==> src/rtl/mptw_flush_controller_pkg.sv <==
// Shared types for the MPT walker flush controller.
//   mptw_flush_ctrl_e   : per-stage flush command (NONE / ALL / SPEC / UNUSED)
//   mptw_flush_status_e : per-stage flush status (IDLE / ONGOING / COMPLETED / UNUSED)
//   mptw_flush_fsm_e    : controller state (IDLE / FLUSH / DONE)
package mptw_flush_controller_pkg;

  typedef enum logic [1:0] {
    FLUSH_NONE   = 2'b00,
    FLUSH_ALL    = 2'b01,
    FLUSH_SPEC   = 2'b10,
    FLUSH_UNUSED = 2'b11
  } mptw_flush_ctrl_e;

  typedef enum logic [1:0] {
    FSTAT_IDLE      = 2'b00,
    FSTAT_ONGOING   = 2'b01,
    FSTAT_COMPLETED = 2'b10,
    FSTAT_UNUSED    = 2'b11
  } mptw_flush_status_e;

  typedef enum logic [1:0] {
    FSM_IDLE  = 2'b00,
    FSM_FLUSH = 2'b01,
    FSM_DONE  = 2'b10
  } mptw_flush_fsm_e;

  // Only ALL and SPEC start a flush; NONE and UNUSED are consumed silently.
  function automatic logic is_valid_flush(mptw_flush_ctrl_e t);
    return (t == FLUSH_ALL) || (t == FLUSH_SPEC);
  endfunction

endpackage

==> src/rtl/mptw_flush_controller_if.sv <==
// Bundle of the core-side flush handshake and the per-stage command/status
// buses of the MPT walker flush controller.
//   master : core + walker stages (drive request, type, stage status)
//   slave  : flush controller (drives ready, stage commands, stall, done, error, busy)
interface mptw_flush_controller_if
  import mptw_flush_controller_pkg::*;
#(
  parameter int NUM_STAGES = 4
) ();

  logic                                 flush_req_i;
  mptw_flush_ctrl_e                     flush_type_i;
  logic                                 flush_ready_o;
  mptw_flush_ctrl_e   [NUM_STAGES-1:0]  stage_flush_o;
  mptw_flush_status_e [NUM_STAGES-1:0]  stage_status_i;
  logic                                 stall_issue_o;
  logic                                 flush_done_o;
  logic                                 flush_error_o;
  logic                                 busy_o;

  modport master (
    output flush_req_i, flush_type_i, stage_status_i,
    input  flush_ready_o, stage_flush_o, stall_issue_o,
           flush_done_o, flush_error_o, busy_o
  );

  modport slave (
    input  flush_req_i, flush_type_i, stage_status_i,
    output flush_ready_o, stage_flush_o, stall_issue_o,
           flush_done_o, flush_error_o, busy_o
  );

endinterface

==> src/rtl/mptw_flush_stage_tracker.sv <==
// Per-stage flush bookkeeping: remembers whether the stage has acknowledged
// the current flush and whether it has completed it, and drives that stage's
// flush command.
//   clk_i, rst_ni : clock, asynchronous active-low reset
//   i_clear       : a new flush was accepted; clear the masks
//   i_active      : controller is in FLUSH (status is ignored otherwise)
//   i_type        : latched flush type
//   i_status      : stage flush status
//   o_flush       : stage flush command
//   o_done_now    : stage has completed, including a COMPLETED seen this cycle
module mptw_flush_stage_tracker
  import mptw_flush_controller_pkg::*;
(
  input  logic               clk_i,
  input  logic               rst_ni,
  input  logic               i_clear,
  input  logic               i_active,
  input  mptw_flush_ctrl_e   i_type,
  input  mptw_flush_status_e i_status,
  output mptw_flush_ctrl_e   o_flush,
  output logic               o_done_now
);

  logic r_acked;
  logic r_completed;
  logic w_ack_now;
  logic w_cpl_now;

  // COMPLETED is only a one-cycle pulse, so it must be captured the cycle it appears.
  assign w_cpl_now = i_active && (i_status == FSTAT_COMPLETED);
  assign w_ack_now = i_active &&
                     ((i_status == FSTAT_ONGOING) || (i_status == FSTAT_COMPLETED));

  always_ff @(posedge clk_i or negedge rst_ni) begin
    if (!rst_ni) begin
      r_acked     <= 1'b0;
      r_completed <= 1'b0;
    end else if (i_clear) begin
      r_acked     <= 1'b0;
      r_completed <= 1'b0;
    end else begin
      if (w_ack_now) r_acked     <= 1'b1;
      if (w_cpl_now) r_completed <= 1'b1;
    end
  end

  assign o_done_now = r_completed | w_cpl_now;
  assign o_flush    = (i_active && !r_acked) ? i_type : FLUSH_NONE;

endmodule

==> src/rtl/mptw_flush_controller.sv <==
// MPT walker flush controller. Accepts one ALL/SPEC flush request, broadcasts
// it to every walker stage until each stage acknowledges, waits for every
// stage to report COMPLETED (or for the timeout), then pulses done (and error
// on timeout). Issue is stalled for the whole operation.
//   clk_i  : clock
//   rst_ni : asynchronous active-low reset
//   bus    : slave side of mptw_flush_controller_if
//            (flush_req_i, flush_type_i, flush_ready_o, stage_flush_o,
//             stage_status_i, stall_issue_o, flush_done_o, flush_error_o, busy_o)
module mptw_flush_controller
  import mptw_flush_controller_pkg::*;
#(
  parameter int NUM_STAGES     = 4,
  parameter int TIMEOUT_CYCLES = 256
) (
  input logic                    clk_i,
  input logic                    rst_ni,
  mptw_flush_controller_if.slave bus
);

  localparam int               CNT_W    = $clog2(TIMEOUT_CYCLES);
  localparam logic [CNT_W-1:0] CNT_LAST = CNT_W'(TIMEOUT_CYCLES - 1);

  mptw_flush_fsm_e                 r_state;
  mptw_flush_fsm_e                 w_state_next;
  mptw_flush_ctrl_e                r_type;
  logic [CNT_W-1:0]                r_cnt;
  logic                            r_err;
  logic                            w_accept;
  logic                            w_timeout;
  logic                            w_in_flush;
  logic                            w_all_done;
  logic [NUM_STAGES-1:0]           w_done_now;
  mptw_flush_ctrl_e [NUM_STAGES-1:0] w_stage_flush;

  assign w_in_flush = (r_state == FSM_FLUSH);
  assign w_all_done = &w_done_now;

  always_ff @(posedge clk_i or negedge rst_ni) begin
    if (!rst_ni) r_state <= FSM_IDLE;
    else         r_state <= w_state_next;
  end

  always_comb begin
    w_state_next = r_state;
    w_accept     = 1'b0;
    w_timeout    = 1'b0;
    case (r_state)
      FSM_IDLE: begin
        if (bus.flush_req_i && is_valid_flush(bus.flush_type_i)) begin
          w_accept     = 1'b1;
          w_state_next = FSM_FLUSH;
        end
      end
      FSM_FLUSH: begin
        // Completion wins over a timeout landing on the same cycle.
        if (w_all_done) begin
          w_state_next = FSM_DONE;
        end else if (r_cnt == CNT_LAST) begin
          w_timeout    = 1'b1;
          w_state_next = FSM_DONE;
        end
      end
      FSM_DONE: w_state_next = FSM_IDLE;
      default:  w_state_next = FSM_IDLE;
    endcase
  end

  // Latched type, timeout counter and error flag.
  always_ff @(posedge clk_i or negedge rst_ni) begin
    if (!rst_ni) begin
      r_type <= FLUSH_NONE;
      r_cnt  <= '0;
      r_err  <= 1'b0;
    end else if (w_accept) begin
      r_type <= bus.flush_type_i;
      r_cnt  <= '0;
      r_err  <= 1'b0;
    end else if (w_in_flush) begin
      if (w_timeout) begin
        r_err <= 1'b1;
      end else if (!w_all_done && (r_cnt != '1)) begin
        r_cnt <= r_cnt + 1'b1;
      end
    end else if (r_state == FSM_DONE) begin
      r_err <= 1'b0;
    end
  end

  for (genvar g = 0; g < NUM_STAGES; g++) begin : g_stage
    mptw_flush_stage_tracker u_tracker (
      .clk_i      (clk_i),
      .rst_ni     (rst_ni),
      .i_clear    (w_accept),
      .i_active   (w_in_flush),
      .i_type     (r_type),
      .i_status   (bus.stage_status_i[g]),
      .o_flush    (w_stage_flush[g]),
      .o_done_now (w_done_now[g])
    );
  end

  assign bus.stage_flush_o = w_stage_flush;
  assign bus.flush_ready_o = (r_state == FSM_IDLE);
  assign bus.busy_o        = (r_state != FSM_IDLE);
  assign bus.stall_issue_o = (r_state != FSM_IDLE);
  assign bus.flush_done_o  = (r_state == FSM_DONE);
  assign bus.flush_error_o = (r_state == FSM_DONE) && r_err;

endmodule
==> src/flat_wrapper.sv <==
// flat-port wrapper written by rule: the top's interface ports become plain ports
module mptw_flush_controller_flat import mptw_flush_controller_pkg::*;
#(
  parameter int NUM_STAGES     = 4,
  parameter int TIMEOUT_CYCLES = 256
)
  (clk_i, rst_ni, bus_flush_req_i, bus_flush_type_i, bus_stage_status_i, bus_flush_ready_o, bus_stage_flush_o, bus_stall_issue_o, bus_flush_done_o, bus_flush_error_o, bus_busy_o);
  mptw_flush_controller_if #(.NUM_STAGES(NUM_STAGES)) bus_i ();
  input logic clk_i;
  input logic rst_ni;
  input wire logic [$bits(bus_i.flush_req_i)-1:0] bus_flush_req_i;
  input wire logic [$bits(bus_i.flush_type_i)-1:0] bus_flush_type_i;
  input wire logic [$bits(bus_i.stage_status_i)-1:0] bus_stage_status_i;
  output wire logic [$bits(bus_i.flush_ready_o)-1:0] bus_flush_ready_o;
  output wire logic [$bits(bus_i.stage_flush_o)-1:0] bus_stage_flush_o;
  output wire logic [$bits(bus_i.stall_issue_o)-1:0] bus_stall_issue_o;
  output wire logic [$bits(bus_i.flush_done_o)-1:0] bus_flush_done_o;
  output wire logic [$bits(bus_i.flush_error_o)-1:0] bus_flush_error_o;
  output wire logic [$bits(bus_i.busy_o)-1:0] bus_busy_o;
  assign bus_i.flush_req_i = bus_flush_req_i;
  assign bus_i.flush_type_i = bus_flush_type_i;
  assign bus_i.stage_status_i = bus_stage_status_i;
  assign bus_flush_ready_o = bus_i.flush_ready_o;
  assign bus_stage_flush_o = bus_i.stage_flush_o;
  assign bus_stall_issue_o = bus_i.stall_issue_o;
  assign bus_flush_done_o = bus_i.flush_done_o;
  assign bus_flush_error_o = bus_i.flush_error_o;
  assign bus_busy_o = bus_i.busy_o;
  mptw_flush_controller #(.NUM_STAGES(NUM_STAGES), .TIMEOUT_CYCLES(TIMEOUT_CYCLES)) u_core (.clk_i(clk_i), .rst_ni(rst_ni), .bus(bus_i));
endmodule
==> config.mk <==
export PLATFORM = ihp-sg13g2
export DESIGN_NAME = mptw_flush_controller_flat
export DESIGN_NICKNAME = d
export VERILOG_FILES = /design/src/rtl/mptw_flush_controller_pkg.sv /design/src/rtl/mptw_flush_controller_if.sv /design/src/rtl/mptw_flush_stage_tracker.sv /design/src/rtl/mptw_flush_controller.sv /design/src/flat_wrapper.sv
export SDC_FILE = /design/constraint.sdc
export NUM_CORES = 1
export LEC_CHECK = 0
export ABC_AREA = 0
export BUFFER_PORTS_ARGS = -buffer_cell sg13g2_buf_2
export CELL_PAD_IN_SITES_DETAIL_PLACEMENT = 0
export CELL_PAD_IN_SITES_GLOBAL_PLACEMENT = 1
export CORE_MARGIN = 30
export CORE_UTILIZATION = 42
export CTS_CLUSTER_SIZE = 4
export DETAILED_ROUTE_END_ITERATION = 8
export PLACE_DENSITY_LB_ADDON = 0.25
export SYNTH_ARGS = -nofsm -noshare
export SYNTH_HDL_FRONTEND = slang
export SYNTH_SLANG_ARGS = --single-unit
==> constraint.sdc <==
create_clock -name clk_i -period 1.5 [get_ports clk_i]
set_input_delay 0.3 -clock clk_i [delete_from_list [all_inputs] [get_ports clk_i]]
set_output_delay 0.3 -clock clk_i [all_outputs]
set_load 0.05 [all_outputs]
======== After elaboration in Yosys (flattened, before gate mapping) ========
Index checks and enable logic that the tools add are counted.
word-level totals
  register bits ........................... 21
  input port bits ......................... 13
  output and inout port bits .............. 13
  logic and storage cells ................. 114
operators by class
  add/subtract/negate cells ............... 1
  eq/ne operators ......................... 18
  muxes and demuxes ....................... 37
  bitwise operators ....................... 4
  reductions and logical operators ........ 42
operators with widths
  operator                                                count
  2-to-1 mux 8 bit                                        4
  2-to-1 mux 1 bit                                        25
  nonzero test 2 bit                                      11
  logical AND 1 bit                                       15
  2-to-1 mux 2 bit                                        7
  equality test 2 x 1 -> 1 bit (second input constant)    6
  equality test 2 bit (second input constant)             6
  adder 8 x 1 -> 8 bit (second input constant)            1
  equality test 8 bit (second input constant)             1
  inequality test 8 bit (second input constant)           1
  zero test 1 bit                                         5
  logical OR 1 bit                                        5
  OR 1 bit                                                4
  case mux 2 bit (2 select lines)                         1
  AND reduction 2 bit                                     2
  AND reduction 4 bit                                     1
  inequality test 3 x 1 -> 1 bit (second input constant)  1
  inequality test 3 x 2 -> 1 bit (second input constant)  1
  AND reduction 3 bit                                     1
  nonzero test 3 bit                                      1
  zero test 2 bit                                         1
  inequality test 2 x 1 -> 1 bit (second input constant)  1
  inequality test 2 bit (second input constant)           1

======== Longest topological paths before layout ========
Gate-level depths: netlist (run 1).
  word-level depth ........................ 10
  gate-level depth with buffers ........... 6
  depth with buffers taken out ............ 5

======== Cells and area by module ========
Synthesis (run 1) repeated with hierarchy kept, for this count alone.
unflattened totals
  cells, all modules ...................... 125
  area total of the unflattened synthesis .. 2050.3 um^2
modules (own cells, without submodules)
  module                    times used  cells each  area each (um^2)  sequential area each (um^2)
  mptw_flush_controller     1           73          1244.7            636.9
  mptw_flush_stage_tracker  4           13          201.4             98.0

======== Worst setup path before layout (run 1) ========
No wires, ideal clock.
  path kind ............................... register -> output
  start point ............................. register u_core.r_state[1]
  end point ............................... output port bus_stall_issue_o
  data arrival time ....................... 1.165 ns
  data required time ...................... 1.200 ns
  setup slack ............................. 0.035 ns
  stages on the path, launching flop included .. 4
  buffers on the path ..................... 1
  cells stage by stage .................... dfrbpq_1 > nor2_1 > inv_1 > buf_1
on the way
  cells in the longest elaborated chain, start to end .. 1
RTL lines
  item                      line                         text
  start: declaration        mptw_flush_controller.sv:24  mptw_flush_fsm_e r_state;
  start signal: assignment  mptw_flush_controller.sv:41  else r_state <= w_state_next;
  nonzero test 2 bit        n/a
  end: declaration          flat_wrapper.sv:16           output wire logic [$bits(bus_i.stall_issue_o)-1:0] bus_stall_issue_o;
Every way passes these cells.

======== Worst setup path after layout (run 1) ========
  start point ............................. register u_core.r_state[0]
  end point ............................... output port bus_stage_flush_o[2]
on the way
  cells in the longest elaborated chain, start to end .. 3
RTL lines
  item                          line                            text
  equality test 2 x 1 -> 1 bit  mptw_flush_controller.sv:36     assign w_in_flush = (r_state == FSM_FLUSH);
  logical AND 1 bit             mptw_flush_stage_tracker.sv:48  assign o_flush = (i_active && !r_acked) ? i_type : FLUSH_NONE;
  2-to-1 mux 2 bit              mptw_flush_stage_tracker.sv:48
  end: declaration              flat_wrapper.sv:15              output wire logic [$bits(bus_i.stage_flush_o)-1:0] bus_stage_flush_o;
Every way passes these cells.

==> flow_summary.yaml, run 1 <==
floorplan:
  dieWidth_um: 129
  core_area_um2: 4640
  pin_count: 26
  rows: 18
  dieArea_um2: 16600
  taps: 0
  die_h_um: 129
  initial_utilization: 0.428
global_routing:
  overflow: 0
  grt_pass1_wl_um: 5890
  grt_pass1_vias: 949
  grt_max_degree: 9
  track_usage: 0.0334
  antenna_found_initial: 0
layout:
  diodes: 0
  layout_common_cells: "buf_2 (31), nor2_1 (24), dfrbpq_1 (21)"
  design_area_um2: 2310
  final_util: 0.498
  syn_to_final_growth_pct: 16.2
  fin_nets: 171
  drive_gt1_frac: 0.226
  final_common_cell: "buf_2"
pwr:
  peakVddDrop_mv: 2.95
  power.density_nw_per_um2: 858
  p_total_mw: 1.98
  p_leak_nw: 153
route:
  metal4WireLength_um: 45
  dr_wl_metal3_um: 1620
  wirelength_um: 3860
  dr.pass1.iters: 4
  wl_per_cell_um: 24.3
  drtIter0Drc: 29
  vias: 939
  metal2_length_um: 2190
  drc: 0
  detail_route.vias_per_cell: 5.91
  detail-route-antenna-nets: 0
clock_tree:
  numCtsBuffers: 5
  cts_tree: "built"
  htree_levels: 2
  clk_latency_ns: 0.20
  cts.sinks: 21
  hold_buffers: 0
  cts.clk_slew.worst_paths_ns: 0.07
  clock_path_buffers: 2
  cts_root_buf: "buf_2"
status:
  status: "completed"
setup_path:
  crit_chain: "nor2b_2 -> buf_1 -> nand2_1 -> nor2_1 -> buf_2"
  end_kind: "primary output"
  criticalPathCategory: "flop to primary output"
  critPathRequiredTime_ns: 1.20
  cp.buffers_inverters: 2
  reg2reg_to: "u_core.r_cnt[2]"
  cpMaxStageDelayCell: "dfrbpq_1"
  max_stage_delay_ns: 0.23
  worst_setup_path_start_kind: "flop"
  cp_max_fo: 7
  r2r_cells: 7
  r2r_slack_ns: 0.18
  critPathArrivalTime_ns: 1.09
  critPathTopFamily: "simple AND/OR/NAND/NOR gates"
  reg2reg_from: "u_core.r_state[0]"
placement:
  place_area_um2: 2230
  placement.setup.worst_slack_ns: 0.165
  place.gp.congestion: 0.512
  hpwlAfterDp_um: 3110
  io_buffer_count: 25
timing:
  relSlewSlack: 0.906
  fmax_ghz: 0.721
  setup_viol: 0
  fin_worst_skew_ns: 0.00347
  drv_fanout: 0
  tightest_slew_ns: 0.235
  fin_crit_sh: 0.924
  drv_slew: 0
  rsz0062_at_grt: "false"
  finalWorstSetupSlack_ns: 0.114
  hold_viol_final: 0
  finalSetupTns_ns: 0
  period_minus_slack_ns: 1.39
synth:
  syn_area_um2: 1990
  yosysSeqAreaShare: 0.518
  synth_cells: 122
  ys_ff_latch: 21
  syn_avg_cell_area_um2: 16.3
  synth_top_flop_cell: "dfrbpq_1"
  ys_warn_count: 1
  syn_nets: 135
  synth_cell_type_count: 25
worst_hold_path:
  whs_endpoint: "u_core.r_type[1]"
  hold_start: "bus_flush_type_i[0]"
  hold_path.class: "input port to flop"
  hold_depth: 2
flow_run:
  maxCapViolations: 0
where the power goes:
group,internal (mW),switching (mW)
clock network,0.0727,0.126
logic,0.218,0.447
registers,1.02,0.0936
total,1.31,0.666
per-layer routing:
layer / up-vias / share of wire / track usage
Metal5: - / 0 / 0
Metal4: 0 / 0.012 / 0
Metal3: 16 / 0.42 / 0.0505
Metal2: 413 / 0.57 / 0.0873
Metal1: 510 / - / -
cell families after synthesis:
| group | share of synthesized area |
|---|---|
| muxes | 0.0183 |
| DFF | 0.518 |
| and+or+nand+nor | 0.279 |
| xor gates and xnor gates | 0.0365 |
| AOI/OAI and AO/OA | 0.121 |
| buffers and inverters | 0.0274 |
flip-flops by register name, summed over array words and instances, names as in the netlist:
name,count
u_core.g_stage.u_tracker.r_completed,4
u_core.r_type,2
u_core.r_state,2
u_core.r_err,1
u_core.r_cnt,8
u_core.g_stage.u_tracker.r_acked,4
layout make-up:
| type | instances | area, um2 |
|---|---|---|
| Fill cell | 285 | 2330 |
| Multi-Input combinational cell | 93 | 907 |
| Timing Repair Buffer | 34 | 294 |
| Clock buffer | 5 | 45.4 |
| Inverter | 3 | 16.3 |
| Sequential cell | 21 | 1030 |
| Clock inverter | 3 | 16.3 |
what timing repair did:
action | 4_1_cts | 5_1_grt
setup buffers | 1 | 0
gates resized for setup | 0 | 1
endpoints found under the setup margin | 8 | 1
hold endpoints to repair | 0 | 0
gates cloned | 0 | 0
worst max path at each step:
stage,from,end,depth (start not counted),slack [ns]
6_report,u_core.r_state[0],bus_stage_flush_o[2],5,0.11
5_1_grt,u_core.r_state[0],bus_stage_flush_o[0],5,0.02
4_1_cts,u_core.r_state[0],bus_stage_flush_o[2],5,0.11
3_5_place_dp,bus_stage_status_i[3],u_core.r_cnt[2],7,0.17
3_3_place_gp,bus_stage_status_i[3],u_core.r_cnt[3],7,0.18
2_1_floorplan,u_core.r_state[1],bus_stall_issue_o,3,0.03
synthesized netlist by cell type, types with 2 or more instances:
| library cell | n | area share |
|---|---|---|
| inv_1 | 3 | 0.0082 |
| or3_1 | 4 | 0.026 |
| a21oi_1 | 13 | 0.059 |
| nand2_1 | 7 | 0.026 |
| a21oi_2 | 2 | 0.015 |
| mux2_1 | 2 | 0.018 |
| and3_1 | 2 | 0.013 |
| nor3_1 | 2 | 0.0091 |
| xor2_1 | 5 | 0.037 |
| and2_1 | 3 | 0.014 |
| nor2b_1 | 5 | 0.023 |
| dfrbpq_1 | 21 | 0.52 |
| buf_1 | 4 | 0.015 |
| o21ai_1 | 9 | 0.041 |
| nand3_1 | 4 | 0.018 |
| nand4_1 | 4 | 0.022 |
| nor2_1 | 24 | 0.088 |
per-stage QoR:
stage               hold slack [ns]  std cells
floorplan                     0.262        122
global placement              0.281        150
detailed placement            0.284        150
CTS                           0.249        159
global route                  0.234        159
finish                        0.251        159
Note: power is estimated with default switching activity, not from simulation.
==> run 2: changes to the inputs <==
--- a/config.mk
+++ b/config.mk
@@ -11,6 +11,7 @@
 export CELL_PAD_IN_SITES_GLOBAL_PLACEMENT = 1
 export CORE_MARGIN = 30
 export CORE_UTILIZATION = 42
+export CTS_BUF_LIST = sg13g2_buf_16
 export CTS_CLUSTER_SIZE = 4
 export DETAILED_ROUTE_END_ITERATION = 8
 export PLACE_DENSITY_LB_ADDON = 0.25
==> run 2 against run 1 <==
  * Setup slack better by 0.071 ns
  * Non-clock buffer count stayed put
  * Wire length down 0.41%
  * Critical path type unchanged
==> flow_summary.yaml, run 2 (same netlist as run 1, synthesis figures left out) <==
setup_path:
  cp_max_fo: 7
  r2r_cells: 7
  crit_end: "bus_stage_flush_o[2]"
  reg2reg_to: "u_core.r_cnt[2]"
  worst_setup_path_start_kind: "flop"
  reg2reg_from: "u_core.r_state[0]"
  criticalPathCategory: "flop to primary output"
  r2r_slack_ns: 0.23
  critPathLaunch: "u_core.r_state[0]"
  critPathArrivalTime_ns: 1.02
  end_kind: "primary output"
  critPathRequiredTime_ns: 1.20
clock_tree:
  cts.sinks: 21
  clk_latency_ns: 0.13
  cts_root_buf: "buf_16"
  cts_resized: 0
  cts.clk_slew.worst_paths_ns: 0.02
  htree_levels: 2
  cts_tree: "built"
  hold_buffers: 0
  clock_path_buffers: 2
  numCtsBuffers: 5
floorplan:
  pin_count: 26
  initial_utilization: 0.428
  taps: 0
  rows: 18
  core_area_um2: 4640
  die_h_um: 129
  dieWidth_um: 129
  dieArea_um2: 16600
timing:
  fmax_ghz: 0.760
  fin_worst_skew_ns: 0.000505
  setup_viol: 0
  drv_slew: 0
  finalSetupTns_ns: 0
  finalWorstSetupSlack_ns: 0.184
  tightest_slew_ns: 0.235
  drv_fanout: 0
  hold_viol_final: 0
  relSlewSlack: 0.906
  rsz0062_at_grt: "false"
  period_minus_slack_ns: 1.32
  fin_crit_sh: 0.877
  hold_ws_ns: 0.286
route:
  dr.pass1.iters: 4
  drtIter0Drc: 35
  drc: 0
  detail-route-antenna-nets: 0
  wirelength_um: 3840
  wl_per_cell_um: 24.2
  vias: 947
  detail_route.vias_per_cell: 5.96
layout:
  drive_gt1_frac: 0.220
  fin_nets: 171
  syn_to_final_growth_pct: 25.8
  nFillCells: 269
  diodes: 0
  layout_common_cells: "buf_2 (25), nor2_1 (24), dfrbpq_1 (21)"
  final_common_cell: "buf_2"
  final_util: 0.539
  design_area_um2: 2500
  instances_no_fill: 159
  top_regs: "u_core.r_cnt x8, u_core.g_stage.u_tracker.r_acked x4, u_core.g_stage.u_tracker.r_completed x4"
  largest_reg_flops: 8
  top_register: "u_core.r_cnt"
global_routing:
  grt_pass1_vias: 943
  antenna_found_initial: 0
  overflow: 0
  grt_pass1_wl_um: 5900
  track_usage: 0.0336
  grt_max_degree: 9
placement:
  placement.setup.worst_slack_ns: 0.165
  hpwlAfterDp_um: 3110
  place_area_um2: 2230
  io_buffer_count: 25
  place.gp.congestion: 0.512
  post-place-cells: 150
pwr:
  peakVddDrop_mv: 4.69
  power.density_nw_per_um2: 990
  p_total_mw: 2.47
  p_leak_nw: 147
worst_hold_path:
  hold_path.class: "flop to flop"
flow_run:
  maxCapViolations: 0
status:
  status: "completed"
## run 2: final cells by class
type	count	area (um2)	area share
Multi-Input combinational cell	93	904	0.361
Timing Repair Buffer	34	308	0.123
Clock inverter	3	16.3	0.00653
Sequential cell	21	1030	0.411
Clock buffer	5	227	0.0907
Inverter	3	16.3	0.00653
## run 2: worst min-delay path by stage
| stage | start | end | slack (ns) | depth (start not counted) |
|---|---|---|---|---|
| floorplan | u_core.g_stage[2].u_tracker.r_completed | u_core.g_stage[2].u_tracker.r_completed | 0.26 | 2 |
| global placement | u_core.g_stage[2].u_tracker.r_completed | u_core.g_stage[2].u_tracker.r_completed | 0.28 | 2 |
| detailed placement | u_core.g_stage[2].u_tracker.r_completed | u_core.g_stage[2].u_tracker.r_completed | 0.28 | 2 |
| CTS | u_core.g_stage[2].u_tracker.r_completed | u_core.g_stage[2].u_tracker.r_completed | 0.29 | 2 |
| global route | u_core.g_stage[0].u_tracker.r_acked | u_core.g_stage[0].u_tracker.r_acked | 0.31 | 2 |
| finish | u_core.g_stage[2].u_tracker.r_completed | u_core.g_stage[2].u_tracker.r_completed | 0.29 | 2 |
## run 2: power by group
group          switching, mW  total (mW)  internal, mW
Combinational          0.447       0.680         0.234
Sequential            0.0911        1.12          1.03
Clock                  0.180       0.671         0.491
## run 2: repair_timing
item / CTS / global route
setup buffers: 0 / 1
endpoints found under the hold margin: 0 / 0
setup endpoints to repair: 0 / 8
## run 2: critical path, cell delays in order (launching register included)
cell and delay (ns):
dfrbpq_1 0.21, nor2b_2 0.14, buf_1 0.15, nand2_1 0.14
nor2_1 0.08, buf_2 0.16
## run 2: per-layer routing
metal | share of wire | track usage | vias up | wire length [um]
Metal1 | - | - | 512 | -
Metal4 | 0.019 | 0 | 0 | 73
Metal3 | 0.42 | 0.0501 | 19 | 1620
Metal5 | 0 | 0 | - | 0
Metal2 | 0.56 | 0.0888 | 416 | 2150
==> run 3: changes to the inputs <==
--- a/config.mk
+++ b/config.mk
@@ -14,7 +14,8 @@
 export CTS_BUF_LIST = sg13g2_buf_16
 export CTS_CLUSTER_SIZE = 4
 export DETAILED_ROUTE_END_ITERATION = 8
-export PLACE_DENSITY_LB_ADDON = 0.25
+export MAX_ROUTING_LAYER = Metal4
+export PLACE_DENSITY_LB_ADDON = 0.1
 export SYNTH_ARGS = -nofsm -noshare
 export SYNTH_HDL_FRONTEND = slang
 export SYNTH_SLANG_ARGS = --single-unit
==> run 3 against run 2 <==
  * Via count down 1.4%
  * Clock power about the same
  * Setup slack lost 0.044 ns
  * Global-route usage rose by 1.3 points
  * Sequential power about the same
  * Fmax fell by 3.2%
  * Final area fell by 0.36%
  * Cell count grew 0.63%
  * Combinational power fell by 0.7%
  * Core utilization fell by 0.20 points
  * Non-clock buffer count grew 1
==> flow_summary.yaml, run 3 (same netlist as run 1, synthesis figures left out) <==
status:
  status: "completed"
placement:
  place_area_um2: 2240
  hpwlAfterDp_um: 3200
  place.gp.congestion: 0.616
  placement.setup.worst_slack_ns: 0.216
  post-place-cells: 151
  io_buffer_count: 25
route:
  dr.pass1.iters: 4
  drc: 0
  drtIter0Drc: 16
  wirelength_um: 4000
  detail_route.vias_per_cell: 5.84
  vias: 934
  wl_per_cell_um: 25.0
  metal2_length_um: 2320
  dr_wl_metal3_um: 1670
  detail-route-antenna-nets: 0
  metal4WireLength_um: 13
pwr:
  power.density_nw_per_um2: 991
  p_leak_nw: 149
  peakVddDrop_mv: 5.15
  p_total_mw: 2.47
layout:
  layout_common_cells: "buf_2 (25), nor2_1 (24), dfrbpq_1 (21)"
  design_area_um2: 2490
  diodes: 0
  largest_reg_flops: 8
  final_common_cell: "buf_2"
  fin_nets: 172
  syn_to_final_growth_pct: 25.4
  instances_no_fill: 160
  top_register: "u_core.r_cnt"
  drive_gt1_frac: 0.213
  nFillCells: 264
  final_util: 0.537
  top_regs: "u_core.r_cnt x8, u_core.g_stage.u_tracker.r_acked x4, u_core.g_stage.u_tracker.r_completed x4"
timing:
  fin_worst_skew_ns: 0.000912
  relSlewSlack: 0.873
  tightest_slew_ns: 0.319
  drv_fanout: 0
  hold_ws_ns: 0.280
  finalWorstSetupSlack_ns: 0.141
  setup_viol: 0
  hold_viol_final: 0
  period_minus_slack_ns: 1.36
  fmax_ghz: 0.736
  drv_slew: 0
  fin_crit_sh: 0.906
  finalSetupTns_ns: 0
  rsz0062_at_grt: "false"
floorplan:
  dieArea_um2: 16600
  pin_count: 26
  core_area_um2: 4640
  taps: 0
  initial_utilization: 0.428
  rows: 18
  die_h_um: 129
  dieWidth_um: 129
global_routing:
  antenna_found_initial: 0
  track_usage: 0.0471
  grt_pass1_wl_um: 6030
  overflow: 0
  grt_max_degree: 9
  grt_pass1_vias: 986
worst_hold_path:
  whs_endpoint: "u_core.g_stage[2].u_tracker.r_completed"
  hold_depth: 2
  hold_start: "u_core.g_stage[2].u_tracker.r_completed"
  hold_path.class: "flop to flop"
setup_path:
  cp_max_fo: 6
  r2r_cells: 5
  reg2reg_to: "u_core.r_cnt[0]"
  criticalPathCategory: "flop to primary output"
  r2r_slack_ns: 0.24
  end_kind: "primary output"
  critPathArrivalTime_ns: 1.06
  critPathRequiredTime_ns: 1.20
  worst_setup_path_start_kind: "flop"
  reg2reg_from: "u_core.r_cnt[0]"
clock_tree:
  clock_path_buffers: 2
  cts.sinks: 21
  clk_latency_ns: 0.13
  htree_levels: 2
  cts_root_buf: "buf_16"
  cts.clk_slew.worst_paths_ns: 0.02
  cts_resized: 0
  cts_tree: "built"
  numCtsBuffers: 5
flow_run:
  maxCapViolations: 0
run 3: per-layer routing:
metal / global-route usage / part of all wire / vias up
Metal3: 0.0523 / 0.42 / 6
Metal2: 0.0873 / 0.58 / 415
Metal4: 0 / 0.0032 / 0
Metal5: - / 0 / -
Metal1: - / - / 513
run 3: power by group:
part / internal [mW] / total [mW] / switching (mW)
Clock: 0.491 / 0.670 / 0.180
Combinational: 0.215 / 0.675 / 0.461
Sequential: 1.03 / 1.12 / 0.0911
Total: 1.74 / 2.47 / 0.731
run 3: what timing repair did:
action / CTS / global route
setup endpoints to repair: 0 / 7
hold endpoints to repair: 0 / 0
setup buffers: 0 / 1
hold buffers: 0 / 0
run 3: worst max path at each step:
stage | startpoint | to | slack (ns) | depth (start not counted)
final | u_core.r_state[0] | bus_stage_flush_o[2] | 0.14 | 5
after global routing | u_core.r_state[0] | bus_stage_flush_o[6] | 0.02 | 5
after CTS | u_core.r_state[0] | bus_stage_flush_o[2] | 0.06 | 5
after detailed placement | u_core.r_state[0] | bus_stage_flush_o[2] | 0.22 | 5
after global placement | u_core.r_state[0] | bus_stage_flush_o[0] | 0.25 | 5
after floorplan | u_core.r_state[1] | bus_stall_issue_o | 0.03 | 3
run 3: area by class of cell:
type	count	area, um2	area share
repair buffers	35	299	0.120
multi-input cells	93	904	0.363
clock buffers	5	227	0.0910
clock inverters	3	16.3	0.00655
inverters	3	16.3	0.00655
flip-flops and latches	21	1030	0.413
run 3: critical path, cell delays in order, from the launching register on:
cell	delay, ns
dfrbpq_1	0.21
nor2b_2	0.16
buf_1	0.16
nand2_1	0.13
nor2_1	0.09
buf_2	0.17
